--- config.mk ---
export PLATFORM = asap7
export DESIGN_NAME = win_tile_sched
export DESIGN_NICKNAME = d
export VERILOG_FILES = /design/src/rtl/win_tile_sched.sv
export SDC_FILE = /design/constraint.sdc
export NUM_CORES = 1
export LEC_CHECK = 0
export BUFFER_PORTS_ARGS = -buffer_cell BUFx2_ASAP7_75t_R
export CAP_MARGIN = 20
export CORE_MARGIN = 2
export CORE_UTILIZATION = 54
export CORNER = BC
export DETAILED_ROUTE_END_ITERATION = 10
export PLACE_DENSITY = 0.82
export SLEW_MARGIN = 40
export SYNTH_ARGS = -nofsm -noshare
export SYNTH_HDL_FRONTEND = slang
export SYNTH_SLANG_ARGS = --single-unit
--- constraint.sdc ---
# times in ps, capacitances in fF
create_clock -name clk -period 300 [get_ports clk]
set_input_delay 30 -clock clk [delete_from_list [all_inputs] [get_ports clk]]
set_output_delay 30 -clock clk [all_outputs]
set_load 5 [all_outputs]
--- src/rtl/win_tile_sched.sv ---
// rtl/win_tile_sched.sv - Winograd F(2x2,3x3) tile scheduler: fetches 4x4 tiles at stride 2, registers engine results, streams 2x2 blocks out.
module win_tile_sched #(
    parameter int IMG_W       = 8,
    parameter int IMG_H       = 8,
    parameter int ADDR_WIDTH  = 12,
    parameter int DATA_WIDTH  = 19,
    parameter int COORD_WIDTH = 8
) (
    input  logic                           clk,
    input  logic                           rst,
    input  logic                           start,
    output logic                           busy,
    output logic                           done,
    output logic                           mem_rd_en,
    output logic [ADDR_WIDTH-1:0]          mem_addr,
    input  logic [7:0]                     mem_rd_data,
    output logic [127:0]                   win_img,
    input  logic signed [DATA_WIDTH-1:0]   win_result_0,
    input  logic signed [DATA_WIDTH-1:0]   win_result_1,
    input  logic signed [DATA_WIDTH-1:0]   win_result_2,
    input  logic signed [DATA_WIDTH-1:0]   win_result_3,
    output logic                           out_valid,
    input  logic                           out_ready,
    output logic [4*DATA_WIDTH-1:0]        out_data,
    output logic [COORD_WIDTH-1:0]         out_row,
    output logic [COORD_WIDTH-1:0]         out_col
);

    localparam int TX = (IMG_W - 2) / 2;
    localparam int TY = (IMG_H - 2) / 2;

    typedef enum logic [2:0] {
        S_IDLE,
        S_FETCH,
        S_WAIT,
        S_COMPUTE,
        S_OUT,
        S_DONE
    } state_t;

    state_t                    state_q, state_d;
    logic [3:0]                k_q, k_d;
    logic [COORD_WIDTH-1:0]    tx_q, tx_d;
    logic [COORD_WIDTH-1:0]    ty_q, ty_d;
    logic                      rd_pend_q, rd_pend_d;
    logic [3:0]                rd_k_q, rd_k_d;
    logic [127:0]              win_q, win_d;
    logic [4*DATA_WIDTH-1:0]   data_q, data_d;
    logic [COORD_WIDTH-1:0]    row_q, row_d;
    logic [COORD_WIDTH-1:0]    col_q, col_d;

    logic                      last_tile;
    logic                      last_col;
    logic [ADDR_WIDTH-1:0]     row_a;
    logic [ADDR_WIDTH-1:0]     col_a;

    assign last_col  = (tx_q == COORD_WIDTH'(TX - 1));
    assign last_tile = last_col && (ty_q == COORD_WIDTH'(TY - 1));

    // Tile origin is (2*ty, 2*tx); k walks the 4x4 window row-major.
    assign row_a = ADDR_WIDTH'({ty_q, 1'b0}) + ADDR_WIDTH'(k_q[3:2]);
    assign col_a = ADDR_WIDTH'({tx_q, 1'b0}) + ADDR_WIDTH'(k_q[1:0]);

    always_comb begin
        state_d   = state_q;
        k_d       = k_q;
        tx_d      = tx_q;
        ty_d      = ty_q;
        rd_pend_d = 1'b0;
        rd_k_d    = k_q;
        win_d     = win_q;
        data_d    = data_q;
        row_d     = row_q;
        col_d     = col_q;

        // Read data lags its strobe by one cycle; drop it into the slot it was issued for.
        if (rd_pend_q) begin
            for (int i = 0; i < 16; i++) begin
                if (rd_k_q == 4'(i)) begin
                    win_d[127 - 8*i -: 8] = mem_rd_data;
                end
            end
        end

        case (state_q)
            S_IDLE: begin
                if (start) begin
                    state_d = S_FETCH;
                    tx_d    = '0;
                    ty_d    = '0;
                    k_d     = '0;
                end
            end
            S_FETCH: begin
                rd_pend_d = 1'b1;
                k_d       = k_q + 4'd1;
                if (k_q == 4'd15) begin
                    state_d = S_WAIT;
                end
            end
            S_WAIT: begin
                state_d = S_COMPUTE;
            end
            S_COMPUTE: begin
                data_d  = {win_result_3, win_result_2, win_result_1, win_result_0};
                row_d   = {ty_q[COORD_WIDTH-2:0], 1'b0};
                col_d   = {tx_q[COORD_WIDTH-2:0], 1'b0};
                state_d = S_OUT;
            end
            S_OUT: begin
                if (out_ready) begin
                    if (last_tile) begin
                        state_d = S_DONE;
                    end else begin
                        if (last_col) begin
                            tx_d = '0;
                            ty_d = ty_q + 1'b1;
                        end else begin
                            tx_d = tx_q + 1'b1;
                        end
                        k_d     = '0;
                        state_d = S_FETCH;
                    end
                end
            end
            S_DONE: begin
                state_d = S_IDLE;
            end
            default: begin
                state_d = S_IDLE;
            end
        endcase
    end

    always_ff @(posedge clk) begin
        if (rst) begin
            state_q   <= S_IDLE;
            k_q       <= '0;
            tx_q      <= '0;
            ty_q      <= '0;
            rd_pend_q <= 1'b0;
            rd_k_q    <= '0;
            win_q     <= '0;
            data_q    <= '0;
            row_q     <= '0;
            col_q     <= '0;
        end else begin
            state_q   <= state_d;
            k_q       <= k_d;
            tx_q      <= tx_d;
            ty_q      <= ty_d;
            rd_pend_q <= rd_pend_d;
            rd_k_q    <= rd_k_d;
            win_q     <= win_d;
            data_q    <= data_d;
            row_q     <= row_d;
            col_q     <= col_d;
        end
    end

    assign busy      = (state_q != S_IDLE);
    assign done      = (state_q == S_DONE);
    assign mem_rd_en = (state_q == S_FETCH);
    assign mem_addr  = (state_q == S_FETCH) ? (row_a * ADDR_WIDTH'(IMG_W) + col_a) : '0;
    assign win_img   = win_q;
    assign out_valid = (state_q == S_OUT);
    assign out_data  = data_q;
    assign out_row   = row_q;
    assign out_col   = col_q;

endmodule

# Word-level counts from Yosys, hierarchy flattened
# Cells that the tools add are included.
totals:
  reg_bits: 246
  latch_bits: 0
  mem_bits_rw: 0
  mem_bits_ro: 0
  input_bits: 88
  output_inout_bits: 236
  elab_cells: 105
  mem_count: 0
classes:
  n_addsub: 6
  mul: 0
  div_mod_pow: 0
  order_cmp: 0
  n_eq_ne: 28
  shifts: 0
  muxes: 20
  n_bitwise: 0
  reduce_logical: 26
op_table:
  columns: ["cell", "n"]
  rows:
  - ["8-bit two-way mux", 7]
  - ["4-bit == test, second input constant", 9]
  - ["8-bit case mux with 2 select lines", 2]
  - ["2-bit AND reduction", 16]
  - ["8-bit by 1-bit adder with 8-bit output, second input constant", 2]
  - ["4-bit by 3-bit == test with 1-bit output, second input constant", 4]
  - ["8-bit by 2-bit == test with 1-bit output, second input constant", 2]
  - ["3-bit case mux with 5 select lines", 1]
  - ["12-bit by 10-bit adder with 12-bit output", 1]
  - ["12-bit two-way mux", 1]
  - ["3-bit two-way mux", 4]
  - ["4-bit two-way mux", 3]
  - ["4-bit case mux with 3 select lines", 1]
  - ["9-bit by 2-bit adder with 10-bit output", 1]
  - ["9-bit by 2-bit adder with 9-bit output", 1]
  - ["4-bit by 2-bit == test with 1-bit output, second input constant", 2]
  - ["4-bit AND reduction", 2]
  - ["3-bit by 2-bit == test with 1-bit output, second input constant", 2]
  - ["3-bit == test, second input constant", 2]
  - ["2-bit by 1-bit != test with 1-bit output, second input constant", 3]
  - ["3-bit nonzero test", 2]
  - ["5-bit AND reduction", 1]
  - ["4-bit by 1-bit adder with 4-bit output, second input constant", 1]
  - ["4-bit by 1-bit == test with 1-bit output, second input constant", 1]
  - ["other kinds (8)", 9]

# Logic depth before layout (Yosys ltp)
# Gate-level depths: netlist of run 1.
depth:
  depth_word: 5
  ltp_mapped: 9
  depth_no_buf: 8

# Worst setup path before layout of run 1
# No wires, ideal clock.
synth_path:
  path_type: "reg-to-output"
  from: "reg k_q[1]"
  to: "out mem_addr[8]"
  arrival_ps: 225.4
  required_time_ps: 270.0
  slack_ps: 44.6
  stages_incl_launch_ff: 10
  n_path_buf: 1
  path_cell_list: "DFFHQNx1 -> BUFx3 -> OR3x2 -> FAx1 -> OAI21x1 -> AND4x1 -> OA21x2 -> OA33x2 -> XNOR2x2 -> AND2x2"
synth_via:
  elab_chain_cells: 3
synth_rtl:
  columns: ["element", "line", "text"]
  rows:
  - ["from (decl)", "42", "logic [3:0] k_q, k_d;"]
  - ["from (signal assigned)", "149", "k_q <= k_d;"]
  - ["9-bit by 2-bit adder with 10-bit output", "62", "assign col_a = ADDR_WIDTH'({tx_q, 1'b0}) + ADDR_WIDTH'(k_q[1:0]);"]
  - ["12-bit by 10-bit adder with 12-bit output", "164", "assign mem_addr = (state_q == S_FETCH) ? (row_a * ADDR_WIDTH'(IMG_W) + col_a) : '0;"]
  - ["12-bit two-way mux", "164", null]
  - ["to (decl)", "15", "output logic [ADDR_WIDTH-1:0] mem_addr,"]
# Every way passes these cells.

# Worst setup path in the final report of run 1
layout_path:
  from: "reg ty_q[0]"
  to: "out mem_addr[11]"
layout_via:
  elab_chain_cells: 3
layout_rtl:
  columns: ["element", "line", "text"]
  rows:
  - ["from (decl)", "44", "logic [COORD_WIDTH-1:0] ty_q, ty_d;"]
  - ["from (signal assigned)", "151", "ty_q <= ty_d;"]
  - ["9-bit by 2-bit adder with 9-bit output", "61", "assign row_a = ADDR_WIDTH'({ty_q, 1'b0}) + ADDR_WIDTH'(k_q[3:2]);"]
  - ["12-bit by 10-bit adder with 12-bit output", "164", null]
  - ["12-bit two-way mux", "164", null]
# Every way passes these cells.

==> results.md, run 1 <==
* Outcome: complete, but fails checks
* Failing checks: negative setup slack
* CP max stage delay at ~54 ps
* Maxcap violations at 0
* Most used cell, CP: OA21x2
* Leak at 137 nW
* Cell-internal power at 2.26 mW
* Max-Slew Margin vs Limit at 62.0%
* P per Cell Area at 16100 nW/um^2
* Hold WC Path Type: input port to flop
* Crit Path Category: flop to output pin
* Clk slew on worst S/H paths at 13 ps
* Die height at 21.1 um
* Reg-to-reg startpoint: ty_q[0]
* Synthesized area per cell at 0.126 um^2
* Final HPWL from detailed placement at 2.88 mm
* Die area at 447 um^2
* Required time of the critical path at between 200 and 300 ps
* Final Max Tran Viols at 0
* Grt ovf at 0
* Drt drc at 0
* Placement Cell Area at 179 um^2
* H-tree levels at 1
* DRT antenna net count at 0
* RR Endpoint: ty_q[6]
* Design area at 196 um^2
* Final Cycle Share at 113%
* Final WS setup at -38.4 ps
* FF+latch area at 71.8 um^2
* Layout area overhead at 23.6%
* Yosys top cell area share at 45.3%
* Initial core utilization at about 55%
* Iteration count of the initial detailed-routing pass at 4
* Setup TNS at -174 ps
* Slowest-stage cell, CP: DFFHQNx2
* Mapped Area at 158 um^2
* Largest net degree at the start of global routing at 88
* CTS max path bufs at 3
* Top-count cell post-synth: DFFHQNx1
* Core Area at 286 um^2
* R2R cell count at 10
* Seq/Total Area, Yosys at 45.3%
* Vias per cell at 7.06
* Setup crit start: ty_q[0]
* Fin crit period at 338 ps
* Flop2flop setup slack at 30 ps
* Leading register cell type out of synthesis: DFFHQNx1
* Most frequent cells after synthesis: 246 x DFFHQNx1, 244 x INVx1, 221 x OA211x2
* Clk sinks at around 250
* Switching power at 0.902 mW
* Share of cells above drive strength 1 at 54.0%
* RSZ-0062 raised after global routing: true
* Mapped Cells at 1255
* Die extent in x at 21.1 um
* Antenna cells at 0
* Routability cong. at 0.590
* Area of the multi-input gates at between 60 and 70 um^2
* Number of CTS-inserted buffers at 28
* Fmax achieved at 2950 MHz
* Hold Startpoint: win_result_0[9]
* CTS tree: built
* Post-layout util at 68.6%
* Leading area contributor after synthesis: DFFHQNx1
* WHS Endpoint: out_data[9]
* IO Port Bufs at 321
* Synth area leaders: DFFHQNx1 45%, OA211x2 16%, NAND2x1 8.6%
* First-pass GRT wire length at about 6.2 mm
* Number of global-route vias before repair at 11200
* Least-Margin Pin Slew at 122 ps
* CTS root buf: BUFx4
* WHS Path Cells at 4
* Max IR drop VDD at 6550 uV
* FF+latch count, synth at 246
* Final Hold Violating Endpoints at 0
* Gate power share at 22.2%
* Critical-path cell list: OR4x2 -> XOR2x2 -> AO21x1 -> AOI22x1 -> OA21x2 -> OA21x2 -> OA21x2 -> BUFx6f
* Synth cell types at 41
* Clock skew at 5.56 ps
* Yosys warns at 1
* Via total after detailed routing at 12500
* DR WL/cell at 2.34 um
* CP Data Arrival Time at ~310 ps
* Final-layout fill cell count at 1329
* IO Pins at 324
* Worst skew pair latency at 74 ps
* Final WL at 4.15 mm
* Seq pwr share at 45.6%
* CP max FO at 6
* All-Layer GR Usage at a little over a tenth
* Row cnt at 62
* Nets at about 1700
* Sw frac at 28.5%
* Post-synth ARST share at 0%
* Iter 0 DRT Violations at between 300 and 400
* Clock group share of total power at 32.2%
* Final Setup Violations at 7
* CP Launch Type: flop
* Endpoint class of the critical path: output pin
layout by cell type (no fill, tap or decap), drive strengths merged, types with 15 or more instances in the layout:
cell type,count
AND2,15
AND3,15
XNOR2,15
OR2,91
BUF,510
NAND2,157
NOR2,18
DFFHQN,246
OA211,221
OR3,29
INV,245
power by group through the flow:
stage	Combinational, mW	Sequential (mW)	Clock (mW)
finish	0.702	1.44	1.02
global placement	0.648	1.48	0
floorplan	0.545	1.45	0
detailed placement	0.652	1.48	0
global route	0.730	1.45	1.06
CTS	0.690	1.44	1.02
metal layers:
layer / vias up / global-route usage (%) / routed length [um]
M4: 258 / 4.75 / 563
M3: 992 / 21.0 / 1970
M7: - / 0.0375 / 0
M1: 4786 / - / -
M5: 2 / 3.85 / 256
M2: 6484 / 21.8 / 1370
M6: 0 / 0.122 / 0
sequential cells by signal (all words and copies together) (netlist names):
signal,flops
rd_pend_q,1
out_row,7
win_img,128
state_q,3
out_data,76
rd_k_q,4
out_col,7
ty_q,8
tx_q,8
k_q,4
critical path: cells and delay by family, from the launching register on:
kind,cells,cell delay [ps]
buffers and inverters,1,14
XOR/XNOR,1,32
flip-flops,1,54
AND/OR/NAND/NOR,1,43
AO/OA/AOI/OAI,5,88
cell type report:
class                      instances  area share (%)
inverter                         245            5.52
tie                                2          0.0446
sequential                       246            36.6
timing repair buffer             463            17.9
multi-input combinational        647            34.5
clock buffer                      47            3.60
tap                              124            1.85
cells by family after synthesis:
logic type | synth area share (%)
buffers and inverters | 12.3
AND/OR/NAND/NOR | 19.9
AO/OA/AOI/OAI | 20.0
flip-flops | 45.3
XOR/XNOR | 2.34
adder cells (fa/ha/maj) | 0.294
other | 0.0276
worst max path at each step:
stage          depth (start not counted)  slack, ps      endpoint
2_1_floorplan                          9         45   mem_addr[8]
3_3_place_gp                           8         26  mem_addr[11]
3_5_place_dp                           8         25  mem_addr[11]
4_1_cts                                8        -38  mem_addr[10]
5_1_grt                                8        -49  mem_addr[11]
6_report                               8        -38  mem_addr[11]
stage by stage:
step                cells  hold slack, ps  worst slack (ps)  power (mW)
floorplan            1256            41.1              44.6        1.99
global placement     1609            51.1              26.4        2.13
detailed placement   1609            51.2              25.4        2.13
CTS                  1754           0.234             -37.7        3.16
global route         1774          -0.202             -49.3        3.24
finish               1774            3.89             -38.4        3.16
repair_timing:
item / CTS / global route
hold endpoints to repair: 206 / 17
setup buffers: 9 / 4
gates resized for setup: 33 / 4
hold buffers: 89 / 17
pin swaps: 13 / 11
endpoints found under the setup margin: 12 / 11
(Power assumes the default switching activity.)
==> run 2: changes to the inputs <==
- BUFFER_PORTS_ARGS: -buffer_cell BUFx2_ASAP7_75t_R -> default
- CORE_UTILIZATION: 54 -> 55
- DONT_BUFFER_PORTS: default -> 1
- PLACE_DENSITY: 0.82 -> 0.73
==> run 2 against run 1 <==
Net effect:
- largest cell class unchanged
- register-to-register slack got worse by 16 ps
- critical endpoint unchanged
- maximum frequency rose by 3.3%
- total power fell by 3.6%
- the flow still finishes with violations (negative setup slack)
==> results.md, run 2 (synthesized netlist as in run 1, its figures left out) <==
* Outcome: complete, but fails checks
* Failing checks: negative setup slack
* Iter 0 DRT Violations at 389 (+1.6%)
* P per Cell Area at 17000 nW/um^2 (+5.4%)
* WL M3 at 1.85 mm (-6.1%)
* CP Launch Type: flop
* Crit-path leading delay family: compound AO/OA/AOI/OAI gates
* IO Pins at 324 (unchanged)
* Share of cells above drive strength 1 at 46.8% (-7.2 points)
* All-Layer GR Usage at 10.2% (-0.34 points)
* Crit Path Category: flop to output pin
* Endpoint class of the critical path: output pin
* RSZ-0062 raised after global routing: true
* Fmax achieved at 3050 MHz (+3.3%)
* CTS max path bufs at 3 (unchanged)
* Clock skew at 4.54 ps (-1.02 ps)
* Most used cell, CP: OA21x2
* Die height at 21.0 um (-0.74%)
* Clk sinks at 246 (unchanged)
* Layout area overhead at 13.1%
* Total power at 3.05 mW (-3.6%)
* Vias per cell at 7.54 (+6.8%)
* WL M4 at 636 um (+13%)
* CP max stage delay at 52 ps (about the same)
* Design area at 179 um^2 (-8.5%)
* Max FFs per register at 128 (unchanged)
* Least-Margin Pin Slew at 109 ps (-12.9 ps)
* Core Area at 283 um^2 (-0.95%)
* First-pass GRT wire length at 5.81 mm (-6.2%)
* CP Data Arrival Time at 298 ps (-11 ps)
* Number of CTS-inserted buffers at 28 (unchanged)
* Slowest-stage cell, CP: DFFHQNx2
* Non-filler cells, final at 1554 (-12%)
* Most frequent cells in the layout: 242 x INVx1, 241 x DFFHQNx1, 221 x OA211x2
* Iteration count of the initial detailed-routing pass at 4 (unchanged)
* Post-layout util at 63.3% (-5.3 points)
* Final Cycle Share at 109% (-3.6 points)
* Initial core utilization at 56.0% (+0.53 points)
* Row cnt at 62 (unchanged)
* CTS tree: built
* Required time of the critical path at 270 ps (about the same)
* DP Cell Count at 1295 (-20%)
* Final HPWL from detailed placement at 2.71 mm (-5.9%)
* Final Max Tran Viols at 0 (unchanged)
* Antenna cells at 0 (unchanged)
* Via total after detailed routing at 11700 (-6.4%)
* Number of global-route vias before repair at 10400 (-7.3%)
* Placement Cell Area at 156 um^2 (-13%)
* Fin crit period at 328 ps (-10.8 ps)
* M2 wire length at 1.32 mm (-3.5%)
* Crit path buffers/inverters at 0 (-1)
* Nets at 1503 (-13%)
* Drt drc at 0 (unchanged)
* DRT antenna net count at 0 (unchanged)
* Grt ovf at 0 (unchanged)
* Critical-path cell list: OR4x2 -> XOR2x2 -> AO21x1 -> AOI22x1 -> OA21x2 -> OA21x2 -> OA21x2
* Largest net degree at the start of global routing at 69 (-22%)
* Final Hold Violating Endpoints at 0 (unchanged)
* CTS root buf: BUFx4
* Commonest non-fill, non-tap cell in the layout: INVx1
* Final WL at 4.05 mm (-2.5%)
* Routability cong. at 0.572 (-3.1%)
* Max-Slew Margin vs Limit at 66.0% (+4.0 points)
* Hold WC Path Type: input port to flop
* Worst skew pair latency at 74 ps (about the same)
* Die area at 440 um^2 (-1.5%)
* H-tree levels at 1 (unchanged)
* Leak at 125 nW (-8.3%)
* DR WL/cell at 2.61 um (+11%)
* CP max FO at 6 (unchanged)
* Maxcap violations at 0 (unchanged)
* Pre-CTS WS at 31.3 ps (+5.92 ps)
* Final WS setup at -27.6 ps (+10.8 ps)
* Final Setup Violations at 5 (-2)
* Max IR drop VDD at 8090 uV (+23%)
* Die extent in x at 21.0 um (-0.74%)
* IO Port Bufs at 0 (-100%)
* Clk slew on worst S/H paths at 13 ps (about the same)
[run 2: changes by cell type in the layout (fill, tap and decap cells not counted), moves of 2 or more]
cell	delta
BUFx2	-218
BUFx3	+7
BUFx6f	-7
BUFx12	-2
[run 2: through the flow]
| stage | hold WS, ps | setup TNS, ps |
|---|---|---|
| after global placement | 27.7 | 0 |
| after detailed placement | 27.8 | 0 |
| after global routing | -0.577 | -165 |
| final | 3.38 | -112 |
| after floorplan | 41.1 | 0 |
| after CTS | 0.261 | -119 |
[run 2: layout make-up]
cell class	count	area, um^2
well taps	124	3.62
repair buffers	244	18.6
clock buffers	45	6.55
tie cells	2	0.0875
clock inverters	1	0.117
flip-flops and latches	246	71.8
multi-input cells	647	67.6
inverters	245	10.8
fillers	1288	104
[run 2: worst paths after layout]
path | from | to | slack [ps] | cells past startpoint
max | ty_q[0] | mem_addr[11] | -28 | 7
min | win_result_2[10] | out_data[48] | 3 | 4
max reg2reg | ty_q[0] | ty_q[7] | 14 | 11
min reg2reg | state_q[2] | state_q[1] | 54 | 1
[run 2: where the power goes]
part	switching, mW	total [mW]	internal (mW)	leakage (nW)
Clock	0.435	0.974	0.539	5.54
Sequential	0.0581	1.44	1.38	40.8
Combinational	0.393	0.633	0.240	79.1
[run 2: what timing repair did]
action                                  in CTS  in global routing
setup buffers                               11                  1
hold buffers                               183                 18
endpoints found under the setup margin       9                  9
gates resized for setup                      9                  4
endpoints found under the hold margin      220                 18
pin swaps                                   14                  2
[run 2: worst min-delay path: cells and delay by family]
| family | cells | cell delay, ps |
|---|---|---|
| buffers and inverters | 2 | 23 |
| and+or+nand+nor | 1 | 15 |
| AOI/OAI and AO/OA | 1 | 23 |
[run 2: per-layer routing]
layer	share of wire, %	up-vias	global-route usage [%]
M7	0	-	0
M6	0	0	0
M5	6.1	2	3.07
M4	16	261	5.78
M3	46	1022	19.9
M2	33	6084	21.3
M1	-	4347	-
==> run 3: changes to the inputs <==
- HOLD_SLACK_MARGIN: default -> 6.0
==> run 3 against run 2 <==
Net effect:
- the flow still finishes with violations (negative setup slack)
- flip-flop and latch count stayed put
- routed wire length is 3.5% higher
- combinational power is 6.5% higher
- largest power group unchanged
- largest cell class unchanged
- critical endpoint unchanged
- final cell count is 4.3% higher
- total power is 1.6% higher
- sequential share of layout area is 1.1 points lower
- register-to-register slack hardly changed
==> results.md, run 3 (synthesized netlist as in run 1, its figures left out) <==
* Fin crit period at 328 ps (+0.273 ps)
* Slowest-stage cell, CP: DFFHQNx2
* Setup crit start: ty_q[0]
* Endpoint class of the critical path: output pin
* Reg-to-reg startpoint: ty_q[0]
* Share of cells above drive strength 1 at 49.2% (+2.4 points)
* DRT antenna net count at 0 (unchanged)
* Hold WC Path Type: input port to flop
* Iteration count of the initial detailed-routing pass at 4 (unchanged)
* Die height at 21.0 um (unchanged)
* Most used cell, CP: OA21x2
* RR Endpoint: ty_q[7]
* Pre-CTS WS at 31.3 ps (unchanged)
* Clk sinks at 246 (unchanged)
* Via total after detailed routing at 11900 (+1.3%)
* Failing checks: negative setup slack
* Outcome: complete, but fails checks
* IO Pins at 324 (unchanged)
* Final Setup Violations at 5 (unchanged)
* Placement Cell Area at 156 um^2 (unchanged)
* CTS max path bufs at 3 (unchanged)
* Final WL at 4.19 mm (+3.5%)
* Fmax achieved at 3050 MHz (about the same)
* Max-Slew Margin vs Limit at 66.4% (+0.40 points)
* Number of global-route vias before repair at 10900 (+4.7%)
* Max FFs per register at 128 (unchanged)
* Row cnt at 62 (unchanged)
* Commonest non-fill, non-tap cell in the layout: BUFx2
* Antenna cells at 0 (unchanged)
* Die extent in x at 21.0 um (unchanged)
* Grt ovf at 0 (unchanged)
* Final Max Tran Viols at 0 (unchanged)
* CTS tree: built
* Final HPWL from detailed placement at 2.71 mm (unchanged)
* All-Layer GR Usage at 10.8% (+0.60 points)
* CP Launch Type: flop
* Leak at 130 nW (+3.8%)
* CP Data Arrival Time at 298 ps (about the same)
* Nets at 1570 (+4.5%)
* Crit-path leading delay family: compound AO/OA/AOI/OAI gates
* Crit path depth at 7 (unchanged)
* CP max FO at 6 (unchanged)
* Critical-path cell list: XNOR2x2 -> AO221x1 -> AO21x1 -> AO32x1 -> OA21x2 -> OA21x2 -> OA21x2
* RSZ-0062 raised after global routing: true
* Crit path buffers/inverters at 0 (unchanged)
* Flop2flop setup slack at 13 ps (about the same)
* Drt drc at 0 (unchanged)
* Total power at 3.10 mW (+1.6%)
* CP Capture Point: mem_addr[11]
* Layout area overhead at 16.2%
* CTS root buf: BUFx4
* Crit Path Category: flop to output pin
* Routability cong. at 0.572 (unchanged)
* Clk slew on worst S/H paths at 13 ps (about the same)
* Final Cycle Share at 109% (about the same)
* DR WL/cell at 2.58 um (-0.79%)
* Iter 0 DRT Violations at 390 (+0.26%)
* IO Port Bufs at 0 (unchanged)
* H-tree levels at 1 (unchanged)
* R2R cell count at 11 (unchanged)
* Maxcap violations at 0 (unchanged)
* P per Cell Area at 16800 nW/um^2 (-1.1%)
* Clock skew at 3.94 ps (-0.605 ps)
* Design area at 184 um^2 (+2.7%)
* Number of CTS-inserted buffers at 28 (unchanged)
* WHS at 11.0 ps (+7.65 ps)
* Largest net degree at the start of global routing at 69 (unchanged)
* Max IR drop VDD at 7740 uV (-4.3%)
* Vias per cell at 7.32 (-2.8%)
* Final WS setup at -27.9 ps (-0.273 ps)
* Core Area at 283 um^2 (unchanged)
* Required time of the critical path at 270 ps (about the same)
* Most frequent cells in the layout: 278 x BUFx2, 242 x INVx1, 241 x DFFHQNx1
* Final Hold Violating Endpoints at 0 (unchanged)
* CP max stage delay at 51 ps (about the same)
* Worst skew pair latency at 73 ps (about the same)
* Least-Margin Pin Slew at 107 ps (-1.29 ps)
* Initial core utilization at 56.0% (unchanged)
* First-pass GRT wire length at 6.11 mm (+5.3%)
* Die area at 440 um^2 (unchanged)
==> run 3: cell types whose count changed in the layout (fill, tap and decap cells not counted) <==
cell and change:
BUFx2 +67
==> run 3: per-stage QoR <==
step | cells | TNS [ps] | utilization (%)
global route | 1621 | -165 | 65.1
detailed placement | 1295 | 0 | 55.3
CTS | 1614 | -119 | 64.8
floorplan | 1256 | 0 | -
finish | 1621 | -112 | 65.1
global placement | 1295 | 0 | 55.3
==> run 3: layout make-up <==
| cell class | count | area, um^2 |
|---|---|---|
| clock buffer | 45 | 6.55 |
| clock inverter | 1 | 0.117 |
| fill | 1275 | 98.9 |
| inverter | 245 | 10.8 |
| multi-input combinational | 647 | 67.6 |
| sequential | 246 | 71.8 |
| tap | 124 | 3.62 |
| tie | 2 | 0.0875 |
| timing repair buffer | 311 | 23.5 |
==> run 3: report_power, final <==
| part | switching [mW] | total, mW | internal (mW) |
|---|---|---|---|
| Sequential | 0.0593 | 1.44 | 1.38 |
| Combinational | 0.405 | 0.674 | 0.269 |
| Clock | 0.442 | 0.981 | 0.539 |
| Total | 0.906 | 3.10 | 2.19 |
==> run 3: worst min path at each step <==
stage / startpoint / endpoint / cells after the start
2_1_floorplan: mem_rd_data[7] / win_img[15] / 1
3_3_place_gp: rst / ty_q[7] / 1
3_5_place_dp: rst / ty_q[7] / 1
4_1_cts: mem_rd_data[4] / win_img[84] / 3
5_1_grt: mem_rd_data[2] / win_img[74] / 3
6_report: mem_rd_data[2] / win_img[74] / 3
==> run 3: layer usage <==
metal	GRT usage, %	wire [um]	vias to the layer above
M1	-	-	4481
M4	5.63	621	253
M6	0	0	0
M2	21.9	1360	6157
M7	0	0	-
M5	3.14	246	2
M3	22.1	1970	980
==> run 3: repair_timing <==
action / 4_1_cts / 5_1_grt
setup endpoints to repair: 9 / 9
pin swaps: 14 / 2
endpoints found under the hold margin: 220 / 16
gates cloned: 0 / 0
resized for setup: 9 / 4
hold buffers: 262 / 6
setup buffers: 11 / 1
==> run 3: worst register-to-register path, stage delays in order (launching register included) <==
cell	delay, ps
DFFHQNx2	52
BUFx3	20
BUFx3	19
AND4x1	15
AND5x1	19
OR5x1	31
AO21x1	23
BUFx3	22
OR3x1	28
OR3x1	24
AOI21x1	9
BUFx2	16
